==> config.mk <==
export PLATFORM = asap7
export DESIGN_NAME = step_sequencer
export DESIGN_NICKNAME = d
export VERILOG_FILES = /design/src/rtl/cpu_ctrl_pkg.sv /design/src/rtl/step_sequencer_rise_detect.sv /design/src/rtl/step_sequencer.sv
export SDC_FILE = /design/constraint.sdc
export NUM_CORES = 1
export LEC_CHECK = 0
export BUFFER_PORTS_ARGS = -buffer_cell BUFx2_ASAP7_75t_R
export CAP_MARGIN = 20
export CORE_MARGIN = 2
export CORE_UTILIZATION = 40
export CORNER = WC
export DETAILED_ROUTE_END_ITERATION = 12
export PLACE_DENSITY = 0.77
export REMOVE_ABC_BUFFERS = 1
export SLEW_MARGIN = 30
export SYNTH_ARGS = -nofsm -noshare
export SYNTH_HDL_FRONTEND = slang
export SYNTH_HIERARCHICAL = 1
export SYNTH_MINIMUM_KEEP_SIZE = 0
export SYNTH_SLANG_ARGS = --single-unit
==> constraint.sdc <==
# times in ps, capacitances in fF
create_clock -name clk -period 321 [get_ports clk]
set_input_delay 64.2 -clock clk [delete_from_list [all_inputs] [get_ports clk]]
set_output_delay 64.2 -clock clk [all_outputs]
set_load 10 [all_outputs]
==> src/rtl/cpu_ctrl_pkg.sv <==
// Shared control-path types and constants for the CPU step sequencer.
package cpu_ctrl_pkg;

  localparam int STEP_W = 3;

  typedef enum logic [1:0] {
    ST_IDLE   = 2'd0,
    ST_RUN    = 2'd1,
    ST_DRAIN  = 2'd2,
    ST_HALTED = 2'd3
  } seq_state_e;

  // Active-low G2 pair of the register-select decoder, both deasserted.
  localparam logic [1:0] DEC_G2_OFF = 2'b11;

endpackage

==> src/rtl/step_sequencer_rise_detect.sv <==
// Rising-edge detector: registered previous value, pulse valid in the cycle the input is first seen high.
module rise_detect (
  input  logic clk,
  input  logic rst,
  input  logic d,
  output logic pulse
);

  logic prev_q;
  logic prev_d;

  assign prev_d = d;

  always_ff @(posedge clk or posedge rst) begin
    if (rst) begin
      prev_q <= 1'b0;
    end else begin
      prev_q <= prev_d;
    end
  end

  assign pulse = d & ~prev_q;

endmodule

==> src/rtl/step_sequencer.sv <==
// T-state sequencer driving the register-select decoder: free-run, single-step,
// graceful halt at an instruction boundary and completed-instruction counting.
module step_sequencer
  import cpu_ctrl_pkg::*;
#(
  parameter int MAX_STEP = 5
) (
  input  logic              clk,
  input  logic              rst,
  input  logic              start,
  input  logic              halt,
  input  logic              single_mode,
  input  logic              step_req,
  input  logic              last_step,
  output logic [STEP_W-1:0] step,
  output logic              dec_g1,
  output logic [1:0]        dec_g2,
  output logic              busy,
  output logic              instr_done,
  output logic [7:0]        instr_count
);

  localparam logic [STEP_W-1:0] MAX_S = STEP_W'(MAX_STEP);

  seq_state_e        state_q, state_d;
  logic              active_q, active_d;
  logic [STEP_W-1:0] step_q, step_d;
  logic              done_q, done_d;
  logic [7:0]        count_q, count_d;

  logic step_pulse;
  logic instr_end;
  logic step_en;

  rise_detect u_rise_detect (
    .clk   (clk),
    .rst   (rst),
    .d     (step_req),
    .pulse (step_pulse)
  );

  assign instr_end = active_q & (last_step | (step_q == MAX_S));
  assign step_en   = single_mode ? step_pulse : 1'b1;

  always_comb begin
    state_d  = state_q;
    active_d = 1'b0;
    step_d   = step_q;
    done_d   = 1'b0;
    count_d  = count_q;

    if (active_q) begin
      if (instr_end) begin
        step_d  = '0;
        count_d = count_q + 8'd1;
        done_d  = 1'b1;
      end else begin
        step_d = step_q + 3'd1;
      end
    end

    case (state_q)
      ST_IDLE: begin
        if (halt) begin
          state_d = ST_HALTED;
        end else if (start) begin
          state_d  = ST_RUN;
          active_d = step_en;
        end
      end
      ST_RUN: begin
        active_d = step_en;
        if (halt) state_d = ST_DRAIN;
      end
      // Once draining, only an instruction boundary ends it; halt is no longer looked at.
      ST_DRAIN: begin
        if (instr_end) begin
          state_d = ST_HALTED;
        end else begin
          active_d = step_en;
        end
      end
      ST_HALTED: begin
        if (start && !halt) begin
          state_d  = ST_RUN;
          step_d   = '0;
          active_d = step_en;
        end
      end
      default: state_d = ST_IDLE;
    endcase
  end

  always_ff @(posedge clk or posedge rst) begin
    if (rst) begin
      state_q  <= ST_IDLE;
      active_q <= 1'b0;
      step_q   <= '0;
      done_q   <= 1'b0;
      count_q  <= 8'd0;
    end else begin
      state_q  <= state_d;
      active_q <= active_d;
      step_q   <= step_d;
      done_q   <= done_d;
      count_q  <= count_d;
    end
  end

  assign step        = step_q;
  assign dec_g1      = active_q;
  assign dec_g2      = active_q ? 2'b00 : DEC_G2_OFF;
  assign busy        = (state_q == ST_RUN) || (state_q == ST_DRAIN);
  assign instr_done  = done_q;
  assign instr_count = count_q;

endmodule
==> asap7_excerpts/config.mk <==
# Some lines of asap7/config.mk
# The design's config.mk overrides what is set with ?=.
export DONT_USE_CELLS          = *x1p*_ASAP7* *xp*_ASAP7*
export DONT_USE_CELLS          += SDF* ICG*
export MIN_ROUTING_LAYER       ?= M2
export MIN_CLK_ROUTING_LAYER   ?= M4
export MAX_ROUTING_LAYER       ?= M7
==> asap7_excerpts/tech.lef <==
# Some lines of asap7/lef/asap7_tech_1x_201209.lef
LAYER M2
  TYPE ROUTING ;
  DIRECTION HORIZONTAL ;
  WIDTH 0.018 ;
  PITCH 0.045 0.036 ;
END M2
LAYER M3
  TYPE ROUTING ;
  DIRECTION VERTICAL ;
  PITCH 0.036 ;
  WIDTH 0.018 ;
END M3
LAYER M4
  TYPE ROUTING ;
  DIRECTION HORIZONTAL ;
  PITCH 0.048 ;
  WIDTH 0.024 ;
END M4
LAYER M5
  TYPE ROUTING ;
  DIRECTION VERTICAL ;
  PITCH 0.048 ;
  WIDTH 0.024 ;
END M5
LAYER M6
  TYPE ROUTING ;
  DIRECTION HORIZONTAL ;
  PITCH 0.064 ;
  WIDTH 0.032 ;
END M6
LAYER M7
  TYPE ROUTING ;
  DIRECTION VERTICAL ;
  PITCH 0.064 ;
  WIDTH 0.032 ;
  TYPE ROUTING ;
  DIRECTION VERTICAL ;
END M7
# Some lines of asap7/lef/asap7sc7p5t_28_R_1x_220121a.lef
SITE asap7sc7p5t
  CLASS CORE ;
  SIZE 0.054 BY 0.270 ;
END asap7sc7p5t
==> asap7_excerpts/setRC.tcl <==
# Some lines of asap7/setRC.tcl
# Resistance in kohm and capacitance in fF, per um of wire. Final timing uses extracted values instead.
set_layer_rc -layer M2 -resistance 4.62311E-02 -capacitance 1.84542E-01
set_layer_rc -layer M3 -resistance 3.63251E-02 -capacitance 1.53955E-01
set_layer_rc -layer M4 -resistance 2.03083E-02 -capacitance 1.89434E-01
set_layer_rc -layer M5 -resistance 1.93005E-02 -capacitance 1.71593E-01
set_layer_rc -layer M6 -resistance 1.18619E-02 -capacitance 1.76146E-01
set_layer_rc -layer M7 -resistance 1.25311E-02 -capacitance 1.47030E-01
set_wire_rc -signal -resistance 3.23151E-02 -capacitance 1.73323E-01
set_wire_rc -clock -resistance 5.13971E-02 -capacitance 1.44549E-01
==> asap7_excerpts/cells.lib <==
/* An excerpt, not the whole library; the values are those that the flow read. It holds, for a
   selection of cell families, the type with the most total area after synthesis of the first run.
   It also covers part of the worst setup path after layout of the first run. Some of that path's
   arcs have their delay table, in full. Further tables are examples, with their first few index
   points only. All files have the units and conditions of the first. Everything else is left out.
   */
/* asap7/lib/NLDM/asap7sc7p5t_INVBUF_RVT_SS_nldm_220122.lib.gz */
library (asap7sc7p5t_INVBUF_RVT_SS_nldm_211120) {
  delay_model : table_lookup;
  capacitive_load_unit (1,ff);
  leakage_power_unit : "1pW";
  time_unit : "1ps";
  voltage_unit : "1V";
  nom_temperature : 100;
  nom_voltage : 0.63;
  operating_conditions (PVT_0P63V_100C) {
    process : 1;
    temperature : 100;
    voltage : 0.63;
  }
  lu_table_template (delay_template_7x7_x1) {
    variable_1 : input_net_transition;
    variable_2 : total_output_net_capacitance;
  }
  cell (BUFx3_ASAP7_75t_R) {
    area : 0.08748;
    pin (Y) {
      direction : output;
      function : "A";
      timing () {
        related_pin : "A";
        timing_sense : positive_unate;
        timing_type : combinational;
        cell_fall (delay_template_7x7_x1) {
          index_1 ("5, 10, 20, 40, 80, 160, 320");
          index_2 ("1.44, 2.88, 5.76, 11.52, 23.04, 46.08, 92.16");
          values ( \
            "24.8193, 28.1881, 33.8516, 43.8214, 62.7618, 100.097, 174.548", \
            "26.432, 29.8185, 35.4588, 45.4512, 64.3912, 101.754, 176.216", \
            "30.0864, 33.4763, 39.1304, 49.1311, 68.0859, 105.434, 179.877", \
            "37.0392, 40.4033, 46.0787, 56.0753, 74.8951, 112.239, 186.67", \
            "47.6339, 51.3206, 57.2445, 67.4644, 86.3942, 123.388, 197.774", \
            "61.529, 65.5229, 72.0153, 82.5057, 101.724, 138.992, 212.794", \
            "79.2514, 83.8899, 91.0093, 102.165, 121.673, 158.937, 233.361" \
          );
        }
      }
    }
    pin (A) {
      direction : input;
      capacitance : 0.587707;
    }
  }
  cell (BUFx6f_ASAP7_75t_R) {
    area : 0.1458;
    pin (Y) {
      direction : output;
      function : "A";
      timing () {
        related_pin : "A";
        timing_sense : positive_unate;
        timing_type : combinational;
        cell_fall (delay_template_7x7_x1) {
          index_1 ("5, 10, 20, 40, 80, 160, 320");
          index_2 ("2.88, 5.76, 11.52, 23.04, 46.08, 92.16, 184.32");
          values ( \
            "23.4347, 26.8166, 32.4494, 42.4492, 61.4884, 99.0754, 174.014", \
            "25.3251, 28.6431, 34.2268, 44.2316, 63.2571, 100.827, 175.808", \
            "28.8082, 32.1925, 37.8381, 47.8333, 66.8814, 104.484, 179.415", \
            "35.6888, 39.0962, 44.7122, 54.6717, 73.7153, 111.175, 186.126", \
            "45.8207, 49.4843, 55.4354, 65.6246, 84.6795, 122.125, 197.015", \
            "59.1864, 63.2342, 69.599, 80.1976, 99.4632, 136.81, 211.456", \
            "76.2117, 80.7925, 87.8708, 99.0524, 118.571, 156.154, 230.7" \
          );
        }
      }
    }
    pin (A) {
      direction : input;
      capacitance : 1.11924;
    }
  }
  cell (INVx1_ASAP7_75t_R) {
    area : 0.04374;
    leakage_power () {
      value : 707.158;
    }
    pin (Y) {
      direction : output;
      function : "!A";
    }
    pin (A) {
      direction : input;
      capacitance : 0.578766;
    }
  }
}
/* asap7/lib/NLDM/asap7sc7p5t_SEQ_RVT_SS_nldm_220123.lib */
library (asap7sc7p5t_SEQ_RVT_SS_nldm_220123) {
  lu_table_template (delay_template_7x7) {
    variable_1 : input_net_transition;
    variable_2 : total_output_net_capacitance;
  }
  power_lut_template (passive_power_template_7x1) {
    variable_1 : input_transition_time;
  }
  cell (DFFASRHQNx1_ASAP7_75t_R) {
    area : 0.37908;
    leakage_power () {
      value : 4004.39;
    }
    pin (QN) {
      direction : output;
      function : "IQN";
      timing () {
        related_pin : "CLK";
        timing_sense : non_unate;
        timing_type : rising_edge;
        cell_fall (delay_template_7x7) {
          index_1 ("5, 10, 20, 40, 80, 160, 320");
          index_2 ("0.72, 1.44, 2.88, 5.76, 11.52, 23.04, 46.08");
          values ( \
            "80.3453, 89.6984, 103.894, 124.444, 157.11, 215.258, 327.35", \
            "82.1774, 91.5516, 105.75, 126.286, 158.988, 217.08, 329.112", \
            "85.879, 95.2297, 109.433, 129.978, 162.66, 220.817, 332.963", \
            "92.7843, 102.134, 116.347, 136.878, 169.595, 227.733, 339.94", \
            "103.8, 113.186, 127.4, 147.952, 180.674, 238.76, 350.848", \
            "119.48, 128.851, 143.06, 163.615, 196.357, 254.443, 366.515", \
            "141.763, 151.05, 165.217, 185.76, 218.484, 276.574, 388.898" \
          );
        }
      }
    }
    pin (CLK) {
      direction : input;
      capacitance : 0.433982;
      internal_power () {
        when : "(!D * !RESETN * !SETN * !QN)";
        rise_power (passive_power_template_7x1) {
          index_1 ("5, 10, 20");
          values ( \
            "0.212268, 0.210696, 0.208206" \
          );
        }
      }
    }
    pin (D) {
      direction : input;
      capacitance : 0.527811;
    }
    pin (RESETN) {
      direction : input;
      capacitance : 0.704025;
    }
    pin (SETN) {
      direction : input;
      capacitance : 1.02641;
    }
    ff (IQN,IQNN) {
      clear : "!SETN";
      clocked_on : "CLK";
      next_state : "!D";
      preset : "!RESETN";
    }
  }
}
/* asap7/lib/NLDM/asap7sc7p5t_SIMPLE_RVT_SS_nldm_211120.lib.gz */
library (asap7sc7p5t_SIMPLE_RVT_SS_nldm_211120) {
  cell (AND3x1_ASAP7_75t_R) {
    area : 0.08748;
    leakage_power () {
      value : 1507.8;
    }
    pin (Y) {
      direction : output;
      function : "(A * B * C)";
    }
    pin (A) {
      direction : input;
      capacitance : 0.548668;
    }
    pin (B) {
      direction : input;
      capacitance : 0.511133;
    }
    pin (C) {
      direction : input;
      capacitance : 0.510343;
    }
  }
  cell (NOR2x1_ASAP7_75t_R) {
    area : 0.08748;
    leakage_power () {
      value : 1352.53;
    }
    pin (Y) {
      direction : output;
      function : "(!A * !B)";
    }
    pin (A) {
      direction : input;
      capacitance : 0.940205;
    }
    pin (B) {
      direction : input;
      capacitance : 0.955654;
    }
  }
  cell (XNOR2x1_ASAP7_75t_R) {
    area : 0.17496;
    leakage_power () {
      value : 3323.63;
    }
    pin (Y) {
      direction : output;
      function : "(A * B) + (!A * !B)";
    }
    pin (A) {
      direction : input;
      capacitance : 1.3931;
    }
    pin (B) {
      direction : input;
      capacitance : 1.40192;
    }
  }
}
# After elaboration in Yosys (flattened, before gate mapping)
# Index checks and enable logic that the tools add are counted.
# totals
register_bits,16
input_bits,7
output_inout_bits,16
wordCells,45
# op_classes
n_addsub,2
n_eq_ne,8
n_mux,19
bitwise_logic,4
reduce_logical,6
# ops
op,n
2-bit two-way mux,6
3-bit two-way mux,4
"8-bit by 1-bit adder with 8-bit output, second input constant",1
2-bit one-hot mux with 4 select lines,1
1-bit two-way mux,7
"2-bit != test, second input constant",3
"2-bit equality test, second input constant",2
1-bit one-hot mux with 4 select lines,1
4-bit AND reduction,1
"3-bit by 1-bit adder with 3-bit output, second input constant",1
"3-bit equality test, second input constant",1
"3-bit != test, second input constant",1
1-bit AND,2
"2-bit by 1-bit equality test with 1-bit output, second input constant",1
2-bit zero test,1
2-bit AND reduction,1
1-bit logical AND,1
1-bit zero test,1
1-bit logical OR,1
1-bit NOT,1
1-bit OR,1

# Depth between registers and ports, before layout
# Gate-level depths: netlist of the first run.
# depth
ltp_word,7
depth_mapped,5
ltp_nobuf,4

# Modules after synthesis
# Netlist of the first run, hierarchy kept.
# modules_own_cells
mod,n_inst,cells_per_inst,area_each_um2,seq_area_each_um2
step_sequencer,1,78,11.431,5.686
rise_detect,1,4,0.612,0.379

# Least setup slack after synthesis of the first run
# No wires, ideal clock.
# synth_timing
kind,register to register
startpoint,"reg active_q, in the netlist dec_g1"
endpoint,"reg active_q, in the netlist dec_g1"
setup_time_ps,38.3
arrival_ps,427.3
required_ps,282.7
path_slack_ps,-144.6
stages_incl_launch_ff,6
n_path_buf,1
synth_period_minus_slack_ps,465.6
path_cell_list,DFFASRHQNx1 -> INVx4 -> AO32x1 -> BUFx6f -> OA211x2 -> AOI211x1
# synth_via
elab_chain_cells,3
# synth_lines
item,line_no,rtl
from (decl),step_sequencer.sv:26,"logic active_q, active_d;"
from (signal assigned),step_sequencer.sv:103,active_q <= active_d;
1-bit AND,step_sequencer.sv:42,assign instr_end = active_q & (last_step | (step_q == MAX_S));
1-bit two-way mux,step_sequencer.sv:77,if (instr_end) begin
1-bit one-hot mux with 4 select lines,step_sequencer.sv:62,case (state_q)
via active_d,step_sequencer.sv:26,
# The timed path passes the listed nets, and every way through them passes these cells.
# A chain may end at the register's enable or synchronous reset.

# Final worst setup path of the first run
# layout_timing
startpoint,"reg active_q, in the netlist dec_g1"
endpoint,out dec_g2[0]
# layout_via
elab_chain_cells,1
# layout_lines
item,line_no,rtl
2-bit two-way mux,step_sequencer.sv:112,assign dec_g2 = active_q ? 2'b00 : DEC_G2_OFF;
to (decl),step_sequencer.sv:17,"output logic [1:0] dec_g2,"
# Every way passes these cells.

# Cells and area after synthesis of the first run, for the excerpt's cell types
# synth_cells_by_type
lib_cell,n,area_um2
DFFASRHQNx1,16,6.065
INVx1,18,0.787
NOR2x1,7,0.612
AND3x1,6,0.525
XNOR2x1,3,0.525
BUFx6f,1,0.146
other types (18),31,3.383
total,82,12.043

# Worst setup path after layout of the first run, arc by arc
# With extracted wires. A load is pins plus wire; the timer also models wire resistance, so a delay can differ from the table's value at that load.
# layout_path_start
kind,register to output
launch_clock_arrival_ps,64.1
# layout_arcs
lib_cell,arc,edges,wire_delay_in_ps,in_slew_ps,fanout,output_load_fF,arc_delay_ps,out_arrival_ps
DFFASRHQNx1,CLK to QN,rise to fall,0.0,43.9,3,4.01,125.4,189.4
BUFx3,A to Y,fall to fall,0.1,73.0,3,3.12,49.8,239.4
BUFx6f,A to Y,fall to fall,0.3,20.5,1,10.27,36.0,275.7
# layout_capture
arrival_ps,277.1
required_ps,256.8
path_slack_ps,-20.3

==> run_results.csv, run 1 <==
group,metric,value,unit
synth,synth-seq-area-share,0.504,
synth,netlist_area,12.0,um2
routing,route.vias.total,962,
grt,overflow,0,
synth,ys_ff_latch,16,
synth,netlist_instances,82,
routing,via_per_inst,4.96,
clocking,clk_pin_slew,44,ps
routing,antenna_left,0,
die,design.die.area,90.0,um2
timing,skew,4.78,ps
worst_setup_path,critPathRequiredTime,257,ps
grt,grt_pass1_vias,917,
synth,yosysTopAreaCell,"DFFASRHQNx1",
synth,yosysUniqueCellTypes,24,
die,start_util,0.435,
clocking,h-tree-depth,1,
clocking,cts_num_sinks,16,
power_and_ir_drop,net-switching-power,0.156,mW
placed_design,gp_congestion,0.479,
die,dieHeight,9.49,um
clocking,cts_tree,"done",
run,drv_cap,0,
grt,grt_first_pass_wirelength,415,um
worst_setup_path,cp-start-kind,"flop",
power_and_ir_drop,p_comb_frac,0.686,
power_and_ir_drop,p_leak,237,nW
power_and_ir_drop,power.clock.fraction,0.088,
die,die_w,9.49,um
power_and_ir_drop,p_total,0.343,mW
synth,synth.area.top_cells,"DFFASRHQNx1 (50%), INVx1 (6.5%), NOR2x1 (5.1%)",
timing,hold_viol_final,0,
timing,finalCritPeriodShare,1.06,
routing,drt_wl_total,261,um
synth,synth.top_cell.area_share,0.504,
min_path,hp-class,"input port to flop",
routing,drt-m2-wl,100,um
clocking,cts-buffers-inserted,3,
worst_setup_path,path_buf_inv,2,
worst_setup_path,end_kind,"primary output",
routing,detail_route.first_pass.iterations,2,
synth,ys_warn_count,33,
grt,track_usage,0.0359,
placed_design,hpwl,192,um
power_and_ir_drop,power_density,17300,nW/um2
worst_setup_path,arrival,277,ps
layout,final_cell_mix,"BUFx2 (32), DFFASRHQNx1 (16), TIEHIx1 (16), BUFx6f (14), BUFx3 (13)",
timing,setup_viol,15,
worst_setup_path,crit_family,"flip-flops",
timing,worst_pin_slew,193,ps
timing,rsz0062_at_grt,"true",
run_status,status,"complete, but fails checks",
routing,drc_errors,0,
layout,final_cells,194,
timing,slew_headroom,0.397,
power_and_ir_drop,max-vdd-ir-drop,0.0106,V
routing,top_layer,"M5",
layout,syn_to_final_growth,64.8,%
placed_design,place_ws,-47.5,ps
die,core,27.7,um2
timing,max_clock_freq,2930,MHz
routing,route.m4.wl,22,um
layout,layout-drive-gt1-share,0.558,
die,fp-row-count,19,
timing,setup_ws,-20.3,ps
timing,drv_slew,0,
clocking,clock_latency,64,ps
synth,syn_avg_cell_area,0.147,um2
timing,period_minus_slack,341,ps
routing,drtIter0Drc,7,
clocking,root_buffer,"BUFx2",
worst_setup_path,crit_chain,"BUFx3 > BUFx6f",
power_and_ir_drop,swShare,0.454,
worst_setup_path,slowest_delay,125,ps
layout,antennaDiodeCount,0,
layout,final_common_cell,"BUFx2",
clocking,cts_buffer_depth,2,
worst_setup_path,slowest_stage,"DFFASRHQNx1",
worst_setup_path,cp_max_fo,3,
worst_setup_path,path_class,"flop to primary output",
placed_design,place_inst,168,
grt,grt_max_degree,16,
routing,wl_per_cell,1.35,um
die,io-pin-count,23,
run_status,violations,"negative setup slack",
placed_design,io_buffers,22,
layout,nets,164,
power_and_ir_drop,intPower,0.187,mW
routing,dr_wl_m3,130,um
power_and_ir_drop,p_seq_frac,0.225,
==> metal layers <==
metal  vias up  global-route usage
M1         384                   -
M2         508              0.0762
M3          59              0.0723
M4          11             0.00815
M5           0              0.0174
M6           0                   0
M7           -                   0
==> sequential cells by signal, summed over array words and instances (netlist names) <==
register	flops
dec_g1	1
instr_done	1
instr_count	8
u_rise_detect/prev_q	1
step	3
state_q	2
==> worst reg2reg max path, delay by kind of cell, from the launching register on <==
family	cells	stage delay (ps)
buffers and inverters	1	31
DFF	1	119
AOI/OAI and AO/OA	1	70
and+or+nand+nor	3	92
==> synth_stat cells, drive strengths merged <==
library cell	n
AO32	1
XOR2	2
AND4	2
AOI211	1
OA211	2
NOR2	7
NAND2	1
AO21	1
XNOR2	5
DFFASRHQN	16
OR3	3
BUF	2
TIEHI	2
INV	20
AOI21	4
AND2	2
NOR3	1
AND3	6
OA21	4
==> power groups by stage <==
stage	clock network (mW)	registers [mW]	logic (mW)
CTS	0.0305	0.0774	0.223
global route	0.0323	0.0782	0.243
detailed placement	0	0.0802	0.173
global placement	0	0.0797	0.171
floorplan	0	0.0902	0.119
finish	0.0303	0.0773	0.235
==> stage by stage <==
| step | setup TNS, ps | util | area, um2 | hold WS, ps |
|---|---|---|---|---|
| 2_1_floorplan | -2789 | - | 12.4 | 42.1 |
| 3_3_place_gp | -226 | 0.584 | 16.2 | 70.6 |
| 3_5_place_dp | -289 | 0.584 | 16.2 | 71.2 |
| 4_1_cts | -137 | 0.689 | 19.1 | 11.0 |
| 5_1_grt | -283 | 0.716 | 19.8 | 11.1 |
| 6_report | -150 | 0.716 | 19.8 | 11.5 |
==> final timing paths <==
check,from,endpoint,slack (ps),cells past startpoint
min,single_mode,dec_g1,11,2
max,dec_g1,dec_g2[0],-20,2
max reg2reg,dec_g1,instr_count[3],-15,5
min reg2reg,instr_count[6],instr_count[6],106,2
min in group asynchronous,rst,u_rise_detect/prev_q,20,3
max in group asynchronous,rst,step[0],208,3
==> repair_timing <==
item                                    4_1_cts  5_1_grt
hold buffers                                  2        0
setup buffers                                11        8
gates resized for setup                      61        8
pin swaps                                     6        6
endpoints found under the setup margin       24       24
gates cloned                                  1        0
endpoints found under the hold margin         2        0
==> kinds of logic after synthesis <==
family,share of synthesized area
buffers and inverters,0.0956
DFF,0.504
xor gates and xnor gates,0.0969
other,0.00726
AOI/OAI and AO/OA,0.123
and+or+nand+nor,0.173
==> final cells by class <==
cell class                      count  area (um2)
Multi-Input combinational cell     43        4.99
Tap cell                           38        1.11
Sequential cell                    16        6.07
Inverter                           20        1.04
Tie cell                           16       0.700
Fill cell                         152        7.86
Clock buffer                        4       0.394
Timing Repair Buffer               57        5.55
(Power assumes the default switching activity.)
==> inputs of run 2 (changes only) <==
- CORE_UTILIZATION: 40 -> 47
- PLACE_DENSITY: 0.77 -> 0.86
- SETUP_SLACK_MARGIN: default -> 50.0
==> run 2 against run 1 <==
  * The flow still finishes with violations (negative setup slack)
  * Hold slack got worse by 1.7 ps
  * Sequential power rose by 2%
  * Total power rose by 4.0%
  * Global-route usage rose by 1.1 points
  * Final area rose by 3.6%
  * First-iteration DRC count rose to 4.3 times the previous value
  * Via count rose by 8.3%
  * Die area fell by 8.8%
  * Count of clock-buffer cells in the layout did not move
  * Critical path type unchanged
  * Critical endpoint unchanged
  * Largest power group unchanged
==> run_results.csv, run 2 (same netlist as run 1, synthesis figures left out) <==
group,metric,value,unit
timing,worst_pin_slew,191,ps
die,io-pin-count,23,
routing,drc_errors,0,
timing,finalSetupTns,-176,ps
placed_design,io_buffers,22,
worst_setup_path,reg2reg_slack,-17,ps
power_and_ir_drop,p_comb_frac,0.693,
placed_design,gp_congestion,0.520,
worst_setup_path,path_class,"flop to primary output",
die,core,24.1,um2
min_path,hold-path-cell-count,2,
routing,wl_per_cell,1.58,um
layout,final_common_cell,"BUFx2",
routing,drtIter0Drc,30,
worst_setup_path,end_kind,"primary output",
routing,drt_wl_total,315,um
grt,grt_first_pass_wirelength,477,um
power_and_ir_drop,p_seq_frac,0.221,
run_status,status,"complete, but fails checks",
routing,antenna_left,0,
worst_setup_path,crit_chain,"BUFx3 > BUFx6f",
worst_setup_path,slowest_delay,125,ps
worst_setup_path,cp-start-kind,"flop",
clocking,cts_num_sinks,16,
power_and_ir_drop,swShare,0.457,
power_and_ir_drop,p_total,0.357,mW
die,start_util,0.499,
worst_setup_path,r2r_start,"dec_g1",
timing,worst_hold_slack,9.76,ps
power_and_ir_drop,p_leak,255,nW
clocking,cts-buffers-inserted,3,
timing,hold_viol_final,0,
clocking,root_buffer,"BUFx2",
layout,layout-drive-gt1-share,0.591,
worst_setup_path,critPathRequiredTime,257,ps
timing,finalCritPeriodShare,1.06,
layout,antennaDiodeCount,0,
worst_setup_path,cp_max_fo,3,
worst_setup_path,arrival,277,ps
grt,overflow,0,
die,design.die.area,82.1,um2
power_and_ir_drop,power.clock.fraction,0.086,
min_path,min-delay-start,"single_mode",
min_path,min_to,"dec_g1",
layout,final_cell_mix,"BUFx2 (41), BUFx6f (17), DFFASRHQNx1 (16), TIEHIx1 (16)",
timing,period_minus_slack,341,ps
routing,detail_route.first_pass.iterations,3,
clocking,cts_tree,"done",
clocking,cts_buffer_depth,2,
routing,via_per_inst,5.21,
grt,grt_max_degree,16,
worst_setup_path,path_buf_inv,2,
grt,track_usage,0.0473,
power_and_ir_drop,net-switching-power,0.163,mW
power_and_ir_drop,intPower,0.194,mW
placed_design,hpwl,203,um
layout,nets,172,
power_and_ir_drop,max-vdd-ir-drop,0.00824,V
power_and_ir_drop,power_density,17400,nW/um2
timing,setup_viol,17,
timing,slew_headroom,0.405,
layout,largest_register_ffs,8,
min_path,hp-class,"input port to flop",
worst_setup_path,reg2reg_depth,5,
timing,rsz0062_at_grt,"true",
clocking,clock_latency,66,ps
clocking,h-tree-depth,1,
timing,max_clock_freq,2930,MHz
grt,grt_pass1_vias,1006,
run_status,violations,"negative setup slack",
timing,drv_slew,0,
clocking,clk_pin_slew,45,ps
worst_setup_path,slowest_stage,"DFFASRHQNx1",
die,die_w,9.06,um
die,dieHeight,9.06,um
layout,syn_to_final_growth,70.7,%
die,fp-row-count,18,
timing,skew,5.56,ps
worst_setup_path,crit_family,"flip-flops",
worst_setup_path,worst_r2r_endpoint,"instr_count[3]",
routing,route.vias.total,1042,
timing,setup_ws,-20.2,ps
run,drv_cap,0,
==> run 2: worst max-delay path by stage <==
stage / to / slack (ps) / cells past startpoint / from
after detailed placement: instr_count[6] / -26 / 4 / dec_g1
final: dec_g2[0] / -20 / 2 / dec_g1
after CTS: dec_g2[0] / -20 / 2 / dec_g1
after floorplan: dec_g1 / -242 / 4 / dec_g1
after global routing: dec_g2[0] / -28 / 2 / dec_g1
after global placement: instr_count[4] / -17 / 4 / dec_g1
==> run 2: layout make-up <==
| cell class | instances | area, um2 |
|---|---|---|
| timing repair buffer | 65 | 6.30 |
| tie | 16 | 0.700 |
| tap | 36 | 1.05 |
| fill | 97 | 3.59 |
| inverter | 20 | 1.08 |
| sequential | 16 | 6.07 |
| clock buffer | 4 | 0.394 |
| multi-input combinational | 43 | 4.97 |
==> run 2: worst register-to-register path, delay by kind of cell (launching register included) <==
kind | cells | stage delay (ps)
DFF | 1 | 119
and+or+nand+nor | 3 | 93
AOI/OAI and AO/OA | 1 | 71
buffers and inverters | 1 | 31
==> run 2: metrics by stage <==
step           area, um2  utilization  setup slack, ps  instances
3_5_place_dp        16.1        0.668            -26.0        166
6_report            20.6        0.851            -20.2        200
4_1_cts             19.9        0.825            -20.1        192
5_1_grt             20.6        0.851            -28.1        200
3_3_place_gp        16.1        0.668            -16.8        166
2_1_floorplan       12.4            -             -242         94
==> run 2: layer usage <==
metal | GRT usage | share of wire | vias to the layer above | wire length [um]
M1 | - | - | 402 | -
M2 | 0.0895 | 0.35 | 569 | 109
M3 | 0.104 | 0.53 | 59 | 166
M4 | 0.0214 | 0.095 | 12 | 30
M5 | 0.0134 | 0.025 | 0 | 8
M6 | 0 | 0 | 0 | 0
M7 | 0 | 0 | - | 0
==> run 2: power by group through the flow <==
stage                     clock network [mW]  logic [mW]  registers, mW
after global routing                  0.0319       0.254         0.0794
after detailed placement                   0       0.171         0.0809
after CTS                             0.0307       0.235         0.0782
final                                 0.0308       0.247         0.0787
after global placement                     0       0.169         0.0802
after floorplan                            0       0.119         0.0902
==> run 2: what timing repair did <==
| item | in CTS | in global routing |
|---|---|---|
| hold endpoints to repair | 2 | 0 |
| setup buffers | 19 | 8 |
| setup endpoints to repair | 29 | 30 |
| hold buffers | 2 | 0 |
| cloned | 1 | 0 |
| gates resized for setup | 73 | 3 |
| pin swaps | 9 | 3 |
==> inputs of run 3 (changes only) <==
- GPL_TIMING_DRIVEN: default -> 0
- SLEW_MARGIN: 30 -> 0
==> run 3 against run 2 <==
  * The run still ends with negative setup slack unresolved
  * Hold slack better by 5.0 ps
  * Critical path depth is 2 higher
  * Critical endpoint is now instr_count[4]
  * Via count down 5.2%
  * Utilization decreased by 3.0 points
  * First-iteration DRC count fell by 77%
  * Non-clock buffer count shrank 10
  * Final area shrank 3.5%
  * Flip-flop and latch count stayed put
  * Sequential power is 2.9% higher
  * Worst setup slack worse by 0.59 ps
==> run_results.csv, run 3 (same netlist as run 1, synthesis figures left out) <==
group,metric,value,unit
run_status,status,"complete, but fails checks",
run_status,violations,"negative setup slack",
routing,antenna_left,0,
worst_setup_path,slowest_delay,125,ps
power_and_ir_drop,max-vdd-ir-drop,0.00875,V
die,start_util,0.499,
power_and_ir_drop,swShare,0.463,
clocking,cts_num_sinks,16,
worst_setup_path,end_kind,"flop",
timing,finalSetupTns,-154,ps
worst_setup_path,reg2reg_depth,4,
worst_setup_path,worst_r2r_endpoint,"instr_count[4]",
routing,detail_route.first_pass.iterations,2,
power_and_ir_drop,power.clock.fraction,0.085,
worst_setup_path,cp-start-kind,"flop",
clocking,cts_tree,"done",
routing,drt_wl_total,303,um
timing,period_minus_slack,342,ps
timing,hold_viol_final,0,
worst_setup_path,crit_chain,"NOR2x1 > AO32x2 > AND3x2 > XNOR2x1",
layout,utilization,0.822,
timing,drv_slew,0,
placed_design,io_buffers,22,
die,io-pin-count,23,
grt,grt_first_pass_wirelength,472,um
timing,worst_hold_slack,14.8,ps
worst_setup_path,slowest_stage,"DFFASRHQNx1",
grt,grt_pass1_vias,1016,
layout,layout-drive-gt1-share,0.552,
timing,rsz0062_at_grt,"true",
clocking,cts_buffer_depth,2,
power_and_ir_drop,p_seq_frac,0.237,
routing,wl_per_cell,1.59,um
worst_setup_path,path_class,"flop to flop",
worst_setup_path,crit_end,"instr_count[4]",
worst_setup_path,cp_max_fo,5,
clocking,root_buffer,"BUFx2",
layout,syn_to_final_growth,64.8,%
placed_design,place_inst,152,
clocking,clk_pin_slew,40,ps
routing,drtIter0Drc,7,
timing,worst_pin_slew,193,ps
worst_setup_path,reg2reg_slack,-21,ps
clocking,clock_latency,62,ps
placed_design,gp_congestion,0.513,
die,core,24.1,um2
layout,largest_register_ffs,8,
die,fp-row-count,18,
clocking,cts-buffers-inserted,3,
layout,final_cell_mix,"BUFx2 (37), DFFASRHQNx1 (16), TIEHIx1 (16), BUFx6f (16), INVx1 (11)",
worst_setup_path,crit_start,"dec_g1",
timing,slew_headroom,0.398,
layout,ff_latch_area,6.07,um2
grt,track_usage,0.0459,
routing,route.vias.total,988,
power_and_ir_drop,p_comb_frac,0.678,
grt,overflow,0,
die,dieHeight,9.06,um
power_and_ir_drop,p_leak,236,nW
timing,finalCritPeriodShare,1.06,
min_path,hp-class,"input port to flop",
worst_setup_path,r2r_start,"dec_g1",
layout,final_cells,190,
layout,final_common_cell,"BUFx2",
routing,drc_errors,0,
routing,via_per_inst,5.20,
grt,grt_max_degree,16,
run,drv_cap,0,
timing,max_clock_freq,2930,MHz
power_and_ir_drop,intPower,0.184,mW
worst_setup_path,arrival,378,ps
layout,multi_input_area,5.18,um2
clocking,h-tree-depth,1,
placed_design,place_ws,-78.6,ps
worst_setup_path,critPathRequiredTime,357,ps
timing,skew,3.68,ps
placed_design,hpwl,186,um
power_and_ir_drop,net-switching-power,0.158,mW
timing,setup_ws,-20.8,ps
layout,nFillCells,94,
die,design.die.area,82.1,um2
die,die_w,9.06,um
timing,setup_viol,13,
power_and_ir_drop,power_density,17200,nW/um2
layout,nets,162,
layout,antennaDiodeCount,0,
==> run 3: cell type report <==
type | instances | area share
Inverter | 20 | 0.0522
Sequential cell | 16 | 0.306
Timing Repair Buffer | 55 | 0.273
Tap cell | 36 | 0.0529
Multi-Input combinational cell | 43 | 0.261
Clock buffer | 4 | 0.0198
Tie cell | 16 | 0.0353
==> run 3: worst min path at each step <==
stage	startpoint	endpoint	slack (ps)	cells past startpoint
floorplan	rst	u_rise_detect/prev_q	42	1
global placement	rst	u_rise_detect/prev_q	71	2
detailed placement	rst	u_rise_detect/prev_q	71	2
CTS	single_mode	dec_g1	14	2
global route	single_mode	dec_g1	10	2
finish	single_mode	dec_g1	15	2
==> run 3: layer usage <==
| layer | up-vias | routed length [um] | track usage |
|---|---|---|---|
| M6 | 0 | 0 | 0 |
| M3 | 68 | 164 | 0.109 |
| M2 | 525 | 90 | 0.0775 |
| M5 | 0 | 9 | 0.0103 |
| M1 | 380 | - | - |
| M7 | - | 0 | 0 |
| M4 | 15 | 38 | 0.0234 |
==> run 3: repair_timing <==
action                     4_1_cts  5_1_grt
hold endpoints to repair         2        0
pin swaps                        7        7
hold buffers                     2        0
gates cloned                     1        0
setup buffers                   24        7
setup endpoints to repair       30       30
gates resized for setup         65        2
==> run 3: power by group through the flow <==
stage                     Combinational [mW]  Sequential, mW  Clock, mW
after floorplan                        0.119          0.0902          0
after global placement                 0.151          0.0847          0
after detailed placement               0.153          0.0854          0
after CTS                              0.220          0.0801     0.0295
after global routing                   0.240          0.0819     0.0314
final                                  0.232          0.0810     0.0292
==> run 3: stage by stage <==
stage	cell area, um2	power [mW]
after global routing	19.8	0.353
final	19.8	0.342
after floorplan	12.4	0.210
after detailed placement	15.1	0.238
after global placement	15.1	0.236
after CTS	19.2	0.330
==> run 3: worst max-delay path: cells and delay by family, from the launching register on <==
kind            cells  cell delay (ps)
xor+xnor            1               35
compound gates      1               65
flops               1              125
simple gates        2               89
